### src/rtl/mem_arbiter.sv
// Round-robin arbiter sharing one single-port memory between a cache-line
// refill reader and a write-through writer. One transfer at a time; a burst
// or write runs to completion once granted.
module mem_arbiter #(
    parameter int AW         = 8,
    parameter int DW         = 32,
    parameter int LINE_WORDS = 4
) (
    input  logic                          clk,
    input  logic                          reset,
    // refill read port
    input  logic                          rd_req,
    input  logic [AW-1:0]                 rd_addr,
    output logic                          rd_valid,
    output logic [DW-1:0]                 rd_data,
    output logic [$clog2(LINE_WORDS)-1:0] rd_word,
    output logic                          rd_done,
    // write-through port
    input  logic                          wr_req,
    input  logic [AW-1:0]                 wr_addr,
    input  logic [DW-1:0]                 wr_data,
    output logic                          wr_ack,
    // memory port
    output logic                          mem_en,
    output logic                          mem_we,
    output logic [AW-1:0]                 mem_addr,
    output logic [DW-1:0]                 mem_wdata,
    input  logic [DW-1:0]                 mem_rdata,
    input  logic                          mem_ready,
    output logic                          busy
);

    localparam int             IW        = $clog2(LINE_WORDS);
    localparam logic [AW-1:0]  LINE_MASK = AW'(LINE_WORDS - 1);
    localparam logic [IW-1:0]  LAST_WORD = IW'(LINE_WORDS - 1);

    typedef enum logic [1:0] {
        IDLE,
        RD_BURST,
        WR_XFER
    } state_t;

    state_t          state_q;
    logic [IW-1:0]   cnt_q;
    logic [AW-1:0]   addr_q;
    logic [DW-1:0]   wdata_q;
    logic            prefer_wr_q;   // 1 = read was served last, writer wins a tie

    logic            grant_rd_d;
    logic            grant_wr_d;
    logic [AW-1:0]   line_base_d;
    logic            hs;

    // Arbitration decision for the IDLE cycle and the line-aligned refill base
    always_comb begin
        grant_rd_d  = rd_req && (!wr_req || !prefer_wr_q);
        grant_wr_d  = wr_req && !grant_rd_d;
        line_base_d = rd_addr & ~LINE_MASK;
    end

    // FSM: grant in IDLE, step the refill counter / finish on each handshake
    always_ff @(posedge clk) begin
        if (reset) begin
            state_q     <= IDLE;
            cnt_q       <= '0;
            addr_q      <= '0;
            wdata_q     <= '0;
            prefer_wr_q <= 1'b0;
        end else begin
            case (state_q)
                IDLE: begin
                    if (grant_rd_d) begin
                        state_q     <= RD_BURST;
                        addr_q      <= line_base_d;
                        cnt_q       <= '0;
                        prefer_wr_q <= 1'b1;
                    end else if (grant_wr_d) begin
                        state_q     <= WR_XFER;
                        addr_q      <= wr_addr;
                        wdata_q     <= wr_data;
                        prefer_wr_q <= 1'b0;
                    end
                end
                RD_BURST: begin
                    if (mem_ready) begin
                        // LINE_WORDS is a power of two, so the increment wraps to 0
                        cnt_q <= cnt_q + IW'(1);
                        if (cnt_q == LAST_WORD) begin
                            state_q <= IDLE;
                        end
                    end
                end
                WR_XFER: begin
                    if (mem_ready) begin
                        state_q <= IDLE;
                    end
                end
                default: state_q <= IDLE;
            endcase
        end
    end

    // Memory-side and requester-side outputs; handshake strobes are suppressed
    // while reset is high so an abandoned transfer never reports completion
    always_comb begin
        mem_en    = (state_q != IDLE);
        mem_we    = (state_q == WR_XFER);
        mem_addr  = addr_q | {{(AW-IW){1'b0}}, cnt_q};
        mem_wdata = wdata_q;
        busy      = (state_q != IDLE);
        hs        = mem_en && mem_ready && !reset;
        rd_valid  = hs && (state_q == RD_BURST);
        rd_data   = mem_rdata;
        rd_word   = cnt_q;
        rd_done   = rd_valid && (cnt_q == LAST_WORD);
        wr_ack    = hs && (state_q == WR_XFER);
    end

endmodule

### config.mk
export PLATFORM = ihp-sg13g2
export DESIGN_NAME = mem_arbiter
export DESIGN_NICKNAME = d
export VERILOG_FILES = /design/src/rtl/mem_arbiter.sv
export SDC_FILE = /design/constraint.sdc
export NUM_CORES = 1
export LEC_CHECK = 0
export ABC_AREA = 1
export BUFFER_PORTS_ARGS = -buffer_cell sg13g2_buf_4
export CAP_MARGIN = 0
export CELL_PAD_IN_SITES_DETAIL_PLACEMENT = 1
export CELL_PAD_IN_SITES_GLOBAL_PLACEMENT = 1
export CORE_MARGIN = 20
export CORE_UTILIZATION = 31
export CTS_BUF_LIST = sg13g2_buf_8 sg13g2_buf_16
export DETAILED_ROUTE_END_ITERATION = 7
export PLACE_DENSITY = 0.79
export REMOVE_ABC_BUFFERS = 1
export SYNTH_ARGS = -nofsm -noshare
export SYNTH_HDL_FRONTEND = slang
export SYNTH_SLANG_ARGS = --single-unit
export TNS_END_PERCENT = 20
### constraint.sdc
create_clock -name clk -period 1.5 [get_ports clk]
set_clock_uncertainty 0.2 [all_clocks]
set_input_delay 0.15 -clock clk [delete_from_list [all_inputs] [get_ports clk]]
set_output_delay 0.15 -clock clk [all_outputs]
set_load 0.05 [all_outputs]
==> results.sh, run 1 <==
export IMPL_synth_area_um2=4050
export IMPL_peakVddDrop_uv=5480
export IMPL_cts_htree_levels=3
export IMPL_drv_fanout=0
export IMPL_critPathArrivalTime_ns=1.04
export IMPL_status="complete, no violations"
export IMPL_area_delta_synth_final_pct=56.3
export IMPL_clock_latency_ns=0.17
export IMPL_cts_resized=0
export IMPL_path_cells="dlygate4sd3_1, buf_4, buf_1, nor3_1, buf_4"
export IMPL_clock_sinks=45
export IMPL_cts_buffer_depth=2
export IMPL_crit_slowest_cell="dlygate4sd3_1"
export IMPL_hold_ws_ns=0.0121
export IMPL_drv_slew=0
export IMPL_maxCapViolations=0
export IMPL_reg2reg_slack_ns=0.19
export IMPL_metal3_usage_pct=9.99
export IMPL_hold_viol_final=0
export IMPL_drtPass1Iterations=3
export IMPL_metal4_usage_pct=0
export IMPL_globalRoute_busiestLayer="Metal2"
export IMPL_synth_warnings=1
export IMPL_antenna_cells=0
export IMPL_drt_total_wl_um=11300
export IMPL_fin_crit_ns=1.39
export IMPL_p_sw_share_pct=22.5
export IMPL_min_path_type="primary input to flop"
export IMPL_wl_metal3_um=4820
export IMPL_rows=29
export IMPL_cpPeakStageDelay_ns=0.37
export IMPL_crit_path_max_fanout=8
export IMPL_antenna_found_initial=0
export IMPL_grt_pass1_wl_um=16800
export IMPL_seq_area_frac_synth_pct=54.4
export IMPL_grt_use_metal2_pct=15.7
export IMPL_tapCellCount=0
export IMPL_grt_start_max_net_pins=9
export IMPL_final_util_pct=50.8
export IMPL_pre_cts_ws_ns=0.175
export IMPL_rsz0062_at_grt="no"
export IMPL_cp_end_kind="output port"
export IMPL_p_leak_nw=395
export IMPL_metal2Wirelength_um=6100
export IMPL_cts_buffers=9
export IMPL_nets=515
export IMPL_dieArea_um2=23800
export IMPL_root_buffer="buf_8"
export IMPL_cts_post_setup_buffers_inserted=0
export IMPL_cp_required_ns=1.15
export IMPL_p_seq_share_pct=55.9
export IMPL_fmax_mhz=717
export IMPL_vias=2103
export IMPL_die_h_um=154
export IMPL_p_comb_share_pct=20.5
export IMPL_grt_pass1_vias=2447
export IMPL_routed_via_density=4.88
export IMPL_die_w_um=154
export IMPL_p_switching_mw=0.723
export IMPL_cts_tree="built"
export IMPL_synth_cell_types=19
export IMPL_io_buffers=98
export IMPL_ys_ff_latch=45
export IMPL_wl_metal4_um=45
export IMPL_relSlewSlack_pct=92.3
export IMPL_clkTransAtPathRegs_ns=0.03
export IMPL_tightest_slew_ns=0.193
export IMPL_drive_gt1_share_pct=26.9
export IMPL_grt_ovfl_total=0
export IMPL_clockPowerShare_pct=23.6
export IMPL_ant_nets=0
export IMPL_cp_start_kind="primary input"
export IMPL_power_density_nw_per_um2=509
export IMPL_avgSynthCellArea_um2=14.8
export IMPL_coreArea_um2=12500
export IMPL_path_common_cell="buf_4"
export IMPL_dp_cells=385
export IMPL_syn_inst=273
export IMPL_place_congestion=0.546
export IMPL_setup_ws_ns=0.106
export IMPL_gr_usage_all_layers_pct=6.49
export IMPL_setup_violations=0
export IMPL_detail_route_wl_per_cell_um=26.3
export IMPL_drc=0
export IMPL_ctsHoldBuffers=34
export IMPL_drt_iter0_markers=41
export IMPL_final_cells=431
export IMPL_io_pins=165
export IMPL_finalCritPeriodShare_pct=92.9
export IMPL_detailedPlacementHpwl_um=9050
export IMPL_initial_core_util_pct=32.5
export IMPL_intPower_mw=2.50
export IMPL_worstSetupPathType="primary input to output port"
[metal layers]
layer | up-vias | share of wire [%]
Metal1 | 1134 | -
Metal3 | 24 | 42
Metal2 | 923 | 54
Metal4 | 22 | 0.40
Metal5 | - | 3.4
[state kept, by name (all words and copies together) (netlist names)]
name / cells
mem_wdata: 32
addr_q: 8
rd_word: 2
state_q: 2
prefer_wr_q: 1
[worst paths after layout]
kind	startpoint	end	cells past startpoint
worst max-delay path	reset	wr_ack	5
worst max register to register	state_q[1]	mem_wdata[21]	6
worst min-delay path	wr_data[0]	mem_wdata[0]	3
worst min register to register	mem_wdata[7]	mem_wdata[7]	2
[synthesized netlist by cell type]
cell type / instances / area share, %
a21oi_1: 46 / 10
dfrbpq_1: 45 / 54
nand3b_1: 1 / 0.31
or2_1: 2 / 0.45
inv_1: 40 / 5.4
nand2_1: 19 / 3.4
tiehi: 1 / 0.18
nor3_1: 2 / 0.45
nor2_2: 1 / 0.27
buf_1: 43 / 7.7
buf_8: 1 / 0.58
o21ai_1: 39 / 8.7
nand2b_1: 2 / 0.45
buf_4: 3 / 1.1
nand2_2: 3 / 0.81
nor2_1: 3 / 0.54
buf_2: 7 / 1.6
nand3_1: 2 / 0.45
nor2b_1: 13 / 2.9
[cells in the final DEF (no fill, tap or decap), drive strengths merged]
master,synthesis,final
buf,54,131
a21oi,46,46
tiehi,1,45
nor2b,13,13
nor3,2,2
inv,40,43
nor2,4,4
o21ai,39,39
dlygate4sd3,0,34
nand2b,2,2
nand2,22,22
dfrbpq,45,45
or2,2,2
nand3b,1,1
nand3,2,2
[critical path, delay by kind of cell]
family                 cells  cell delay, ns
buffers and inverters      4            0.75
AND/OR/NAND/NOR            1            0.14
[final cells by class]
| cell class | instances | area [um2] |
|---|---|---|
| clock buffers | 9 | 212 |
| clock inverters | 3 | 16.3 |
| inverters | 40 | 218 |
| multi-input cells | 133 | 1180 |
| repair buffers | 156 | 2180 |
| tie cells | 45 | 327 |
| flip-flops and latches | 45 | 2200 |
| fillers | 858 | 6140 |
[kinds of logic after synthesis]
kind of cell / after synthesis / share of synthesized area, %
compound gates: 85 / 19.0
flops: 45 / 54.4
simple gates: 48 / 10.0
other cells: 1 / 0.179
buf+inv: 94 / 16.3
[power by group through the flow]
stage	clock, mW	sequential [mW]	combinational [mW]
after floorplan	0	1.96	0.180
after global placement	0	1.81	0.597
after detailed placement	0	1.81	0.609
after CTS	0.789	1.80	0.668
after global routing	0.833	1.81	0.716
final	0.759	1.80	0.661
[metrics by stage]
step | cell area (um2) | setup TNS, ns | power (mW)
finish | 6330 | 0 | 3.22
global route | 6330 | 0 | 3.36
CTS | 6330 | 0 | 3.26
detailed placement | 5550 | 0 | 2.42
global placement | 5550 | 0 | 2.41
floorplan | 3930 | -38.69 | 2.14
(Power assumes the default switching activity.)
==> inputs of run 2 (changes only) <==
- ABC_AREA: 1 -> 0
- CORE_UTILIZATION: 31 -> 33
- PLACE_DENSITY: 0.79 -> 0.8
==> results.sh, run 2 <==
export IMPL_cts_tree="built"
export IMPL_drive_gt1_share_pct=42.7
export IMPL_ff2ff_path_depth=6
export IMPL_gr_usage_all_layers_pct=6.80
export IMPL_reg2reg_slack_ns=0.14
export IMPL_grt_ovfl_total=0
export IMPL_maxCapViolations=0
export IMPL_crit_path_max_fanout=8
export IMPL_detailedPlacementHpwl_um=9400
export IMPL_relSlewSlack_pct=89.9
export IMPL_synth_top_cell_by_area="dfrbpq_1"
export IMPL_synth_area_um2=4420
export IMPL_grt_pass1_wl_um=17800
export IMPL_cp_end_kind="flop"
export IMPL_ant_nets=0
export IMPL_clock_sinks=45
export IMPL_synth_cell_types=26
export IMPL_setup_violations=0
export IMPL_cts_htree_levels=3
export IMPL_coreArea_um2=12600
export IMPL_rows=29
export IMPL_io_buffers=98
export IMPL_synthTopCellsByArea="dfrbpq_1 50%, a21oi_2 9.8%, nand2_2 7.6%"
export IMPL_final_common_cell="buf_4"
export IMPL_drt_total_wl_um=12400
export IMPL_yosys_area_top_type_share_pct=49.8
export IMPL_avgSynthCellArea_um2=16.8
export IMPL_post_dp_cell_area_um2=5860
export IMPL_routed_via_density=5.02
export IMPL_die_w_um=156
export IMPL_drtPass1Iterations=4
export IMPL_die_h_um=156
export IMPL_initial_core_util_pct=35.0
export IMPL_fmax_mhz=697
export IMPL_drv_slew=0
export IMPL_synth_common_cells="45 x dfrbpq_1, 44 x buf_1, 36 x nand2_1, 31 x nand2_2, 30 x a21oi_2"
export IMPL_seq_area_frac_synth_pct=49.8
export IMPL_cp_required_ns=1.34
export IMPL_whs_path_depth=3
export IMPL_min_path_type="primary input to flop"
export IMPL_ys_ff_latch=45
export IMPL_syn_inst=264
export IMPL_status="complete, no violations"
export IMPL_antenna_found_initial=0
export IMPL_peakVddDrop_uv=13200
export IMPL_tapCellCount=0
export IMPL_io_pins=165
export IMPL_clock_latency_ns=0.17
export IMPL_hold_ws_ns=0.0164
export IMPL_antenna_cells=0
export IMPL_power_density_nw_per_um2=470
export IMPL_rsz0062_at_grt="no"
export IMPL_worstSetupPathType="primary input to flop"
export IMPL_hold_start="mem_ready"
export IMPL_drv_fanout=0
export IMPL_min_to="state_q[1]"
export IMPL_final_cell_mix="99 x buf_4, 45 x dfrbpq_1, 45 x tiehi"
export IMPL_yosysMostFrequentCell="dfrbpq_1"
export IMPL_finalCritPeriodShare_pct=95.6
export IMPL_drt_iter0_markers=74
export IMPL_cts_buffer_depth=2
export IMPL_largest_reg_flops=32
export IMPL_detail_route_wl_per_cell_um=29.1
export IMPL_critPathArrivalTime_ns=1.27
export IMPL_synth_warnings=1
export IMPL_fin_crit_ns=1.43
export IMPL_drc=0
export IMPL_cp_start_kind="primary input"
export IMPL_nets=510
export IMPL_fin_area_um2=6680
export IMPL_reg2reg_to="mem_wdata[0]"
export IMPL_ys_flop_type="dfrbpq_1"
export IMPL_dieArea_um2=24300
export IMPL_root_buffer="buf_8"
export IMPL_place_congestion=0.545
export IMPL_p_leak_nw=390
export IMPL_clkTransAtPathRegs_ns=0.03
export IMPL_crit_reg2reg_launch="state_q[1]"
export IMPL_grt_pass1_vias=2437
export IMPL_grt_start_max_net_pins=9
export IMPL_area_delta_synth_final_pct=50.9
export IMPL_tightest_slew_ns=0.254
export IMPL_hold_viol_final=0
export IMPL_vias=2137
export IMPL_cts_buffers=9
## run 2: timing repair
item,4_1_cts,5_1_grt
hold buffers,35,0
endpoints found under the setup margin,0,18
resized for setup,0,4
endpoints found under the hold margin,35,0
setup buffers,0,0
## run 2: power by group
group	switching (mW)	total, mW	internal, mW
registers	0.0315	1.76	1.72
logic	0.338	0.614	0.276
clock network	0.319	0.767	0.447
## run 2: worst max-delay path by stage
stage,startpoint,endpoint,cells past startpoint
5_1_grt,rd_req,addr_q[4],7
6_report,rd_req,mem_wdata[0],8
2_1_floorplan,state_q[0],addr_q[0],4
4_1_cts,rd_req,addr_q[6],7
3_3_place_gp,state_q[1],mem_wdata[1],6
3_5_place_dp,state_q[1],mem_wdata[8],6
## run 2: per-stage QoR
stage / std cells / setup slack, ns / util [%] / power [mW] / setup TNS, ns
global placement: 379 / 0.212 / 46.4 / 2.31 / 0
detailed placement: 379 / 0.175 / 46.4 / 2.32 / 0
CTS: 426 / 0.0392 / 52.8 / 3.16 / 0
floorplan: 255 / -0.0413 / - / 2.05 / -0.919
finish: 426 / 0.0663 / 52.9 / 3.14 / 0
global route: 426 / 0.00116 / 52.9 / 3.25 / 0
## run 2: worst max-delay path: stages
cell	delay [ns]
dlygate4sd3_1	0.37
buf_4	0.09
nand2b_1	0.06
and3_1	0.16
buf_2	0.16
buf_8	0.12
nand2_1	0.06
a21oi_1	0.09
## run 2: layout make-up
type                            instances  area (um2)
Fill cell                             845        5950
Tie cell                               45         327
Sequential cell                        45        2200
Clock buffer                            9         212
Timing Repair Buffer                  159        2240
Inverter                                3        16.3
Clock inverter                          3        16.3
Multi-Input combinational cell        162        1660
## run 2: per-layer routing
| metal | track usage [%] | wire [um] | up-vias |
|---|---|---|---|
| Metal5 | 0.664 | 308 | - |
| Metal4 | 0 | 62 | 18 |
| Metal1 | - | - | 1142 |
| Metal2 | 16.5 | 6590 | 953 |
| Metal3 | 10.6 | 5420 | 24 |
## run 2: cells by family (layout without fill, tap and decap cells)
kind of cell	count (synthesis)	count (layout)	share of synthesized area, %
flops	45	45	49.8
mux	1	1	0.410
simple gates	113	113	22.6
other cells	1	45	0.164
compound gates	48	48	14.4
buf+inv	56	174	12.6
==> inputs of run 3 (changes only) <==
- MAX_ROUTING_LAYER: unset -> Metal4
- SLEW_MARGIN: unset -> 5
==> results.sh, run 3 (same netlist as run 2, synthesis figures left out) <==
export IMPL_cts_post_setup_buffers_inserted=0
export IMPL_min_path_type="primary input to flop"
export IMPL_final_common_cell="buf_4"
export IMPL_crit_slowest_cell="dlygate4sd3_1"
export IMPL_drv_slew=0
export IMPL_fmax_mhz=699
export IMPL_antenna_cells=0
export IMPL_worstSetupPathType="primary input to flop"
export IMPL_cp_required_ns=1.34
export IMPL_relSlewSlack_pct=90.2
export IMPL_fin_crit_ns=1.43
export IMPL_intPower_mw=2.45
export IMPL_final_cell_mix="99 x buf_4, 45 x dfrbpq_1, 45 x tiehi"
export IMPL_io_pins=165
export IMPL_peakVddDrop_uv=13200
export IMPL_fillers=845
export IMPL_drive_gt1_share_pct=42.7
export IMPL_cp_end_kind="flop"
export IMPL_crit_path_max_fanout=8
export IMPL_grt_pass1_wl_um=18200
export IMPL_ant_nets=0
export IMPL_routed_via_density=4.93
export IMPL_power_density_nw_per_um2=469
export IMPL_drc=0
export IMPL_die_h_um=156
export IMPL_detail_route_wl_per_cell_um=29.1
export IMPL_crit_family="buffers and inverters"
export IMPL_cts_buffers=9
export IMPL_nets=510
export IMPL_wl_metal3_um=5770
export IMPL_maxCapViolations=0
export IMPL_p_switching_mw=0.683
export IMPL_cts_tree="built"
export IMPL_antenna_found_initial=0
export IMPL_p_sw_share_pct=21.8
export IMPL_critPathArrivalTime_ns=1.27
export IMPL_place_congestion=0.678
export IMPL_metal2Wirelength_um=6640
export IMPL_drt_iter0_markers=81
export IMPL_clock_latency_ns=0.17
export IMPL_clock_sinks=45
export IMPL_finalCritPeriodShare_pct=95.4
export IMPL_p_comb_share_pct=19.6
export IMPL_die_w_um=156
export IMPL_coreArea_um2=12600
export IMPL_rows=29
export IMPL_cp_start_kind="primary input"
export IMPL_grt_pass1_vias=2385
export IMPL_path_cells="dlygate4sd3_1, buf_4, nand2b_1, and3_1, buf_2, buf_8, nand2_1, a21oi_1"
export IMPL_final_cells=426
export IMPL_vias=2102
export IMPL_hold_viol_final=0
export IMPL_dp_cells=379
export IMPL_tapCellCount=0
export IMPL_dieArea_um2=24300
export IMPL_status="complete, no violations"
export IMPL_cpPeakStageDelay_ns=0.37
export IMPL_drv_fanout=0
export IMPL_p_seq_share_pct=56.1
export IMPL_tightest_slew_ns=0.247
export IMPL_setup_tns_ns=0
export IMPL_grt_ovfl_total=0
export IMPL_setup_violations=0
export IMPL_cts_htree_levels=3
export IMPL_clockPowerShare_pct=24.3
export IMPL_cp_num_buf_inv=4
export IMPL_gr_usage_all_layers_pct=9.57
export IMPL_io_buffers=98
export IMPL_largest_reg_flops=32
export IMPL_wl_metal4_um=0
export IMPL_drt_total_wl_um=12400
export IMPL_detailedPlacementHpwl_um=9400
export IMPL_final_util_pct=52.9
export IMPL_grt_start_max_net_pins=9
export IMPL_clkTransAtPathRegs_ns=0.03
export IMPL_root_buffer="buf_8"
export IMPL_area_delta_synth_final_pct=50.9
export IMPL_p_leak_nw=390
export IMPL_initial_core_util_pct=35.0
export IMPL_rsz0062_at_grt="yes"
export IMPL_drtPass1Iterations=4
export IMPL_cts_buffer_depth=2
run 3: metrics by stage:
stage / power (mW) / worst slack (ns) / instance area, um2 / hold WS [ns]
floorplan: 2.05 / -0.0413 / 4200 / -0.000103
global placement: 2.31 / 0.212 / 5860 / 0.0901
detailed placement: 2.32 / 0.175 / 5860 / 0.0985
CTS: 3.16 / 0.0392 / 6660 / 0.00945
global route: 3.25 / -0.00305 / 6680 / 0.0144
finish: 3.13 / 0.0690 / 6680 / 0.0180
run 3: final timing paths:
path / from / end / slack (ns) / cells after the start
worst max-delay path: rd_req / mem_wdata[0] / 0.07 / 8
worst min register to register: mem_wdata[1] / mem_wdata[1] / 0.10 / 2
worst max register to register: state_q[1] / mem_wdata[0] / 0.13 / 6
worst min-delay path: mem_ready / state_q[1] / 0.02 / 3
run 3: what timing repair did:
action,4_1_cts,5_1_grt
setup endpoints to repair,0,18
resized for setup,0,4
hold buffers,35,0
hold endpoints to repair,35,0
run 3: layer usage:
metal	share of wire [%]	GRT usage, %	vias to the layer above
Metal1	-	-	1141
Metal2	54	16.9	961
Metal3	46	11.3	0
Metal4	0	0	0
Metal5	0	-	-
run 3: power groups by stage:
| stage | logic [mW] | clock network [mW] | registers, mW |
|---|---|---|---|
| 6_report | 0.613 | 0.761 | 1.76 |
| 5_1_grt | 0.657 | 0.834 | 1.76 |
| 4_1_cts | 0.613 | 0.792 | 1.76 |
| 3_5_place_dp | 0.553 | 0 | 1.77 |
| 3_3_place_gp | 0.543 | 0 | 1.77 |
| 2_1_floorplan | 0.174 | 0 | 1.88 |
run 3: tightest hold or removal path, delay by kind of cell:
kind / cells / cell delay (ns)
mux: 1 / 0.10
simple gates: 1 / 0.04
buf+inv: 1 / 0.07
run 3: area by class of cell:
cell class / instances / area, um2 / area share [%]
flip-flops and latches: 45 / 2200 / 33.0
repair buffers: 159 / 2240 / 33.5
clock buffers: 9 / 212 / 3.18
tie cells: 45 / 327 / 4.89
clock inverters: 3 / 16.3 / 0.245
inverters: 3 / 16.3 / 0.245
multi-input cells: 162 / 1660 / 24.9
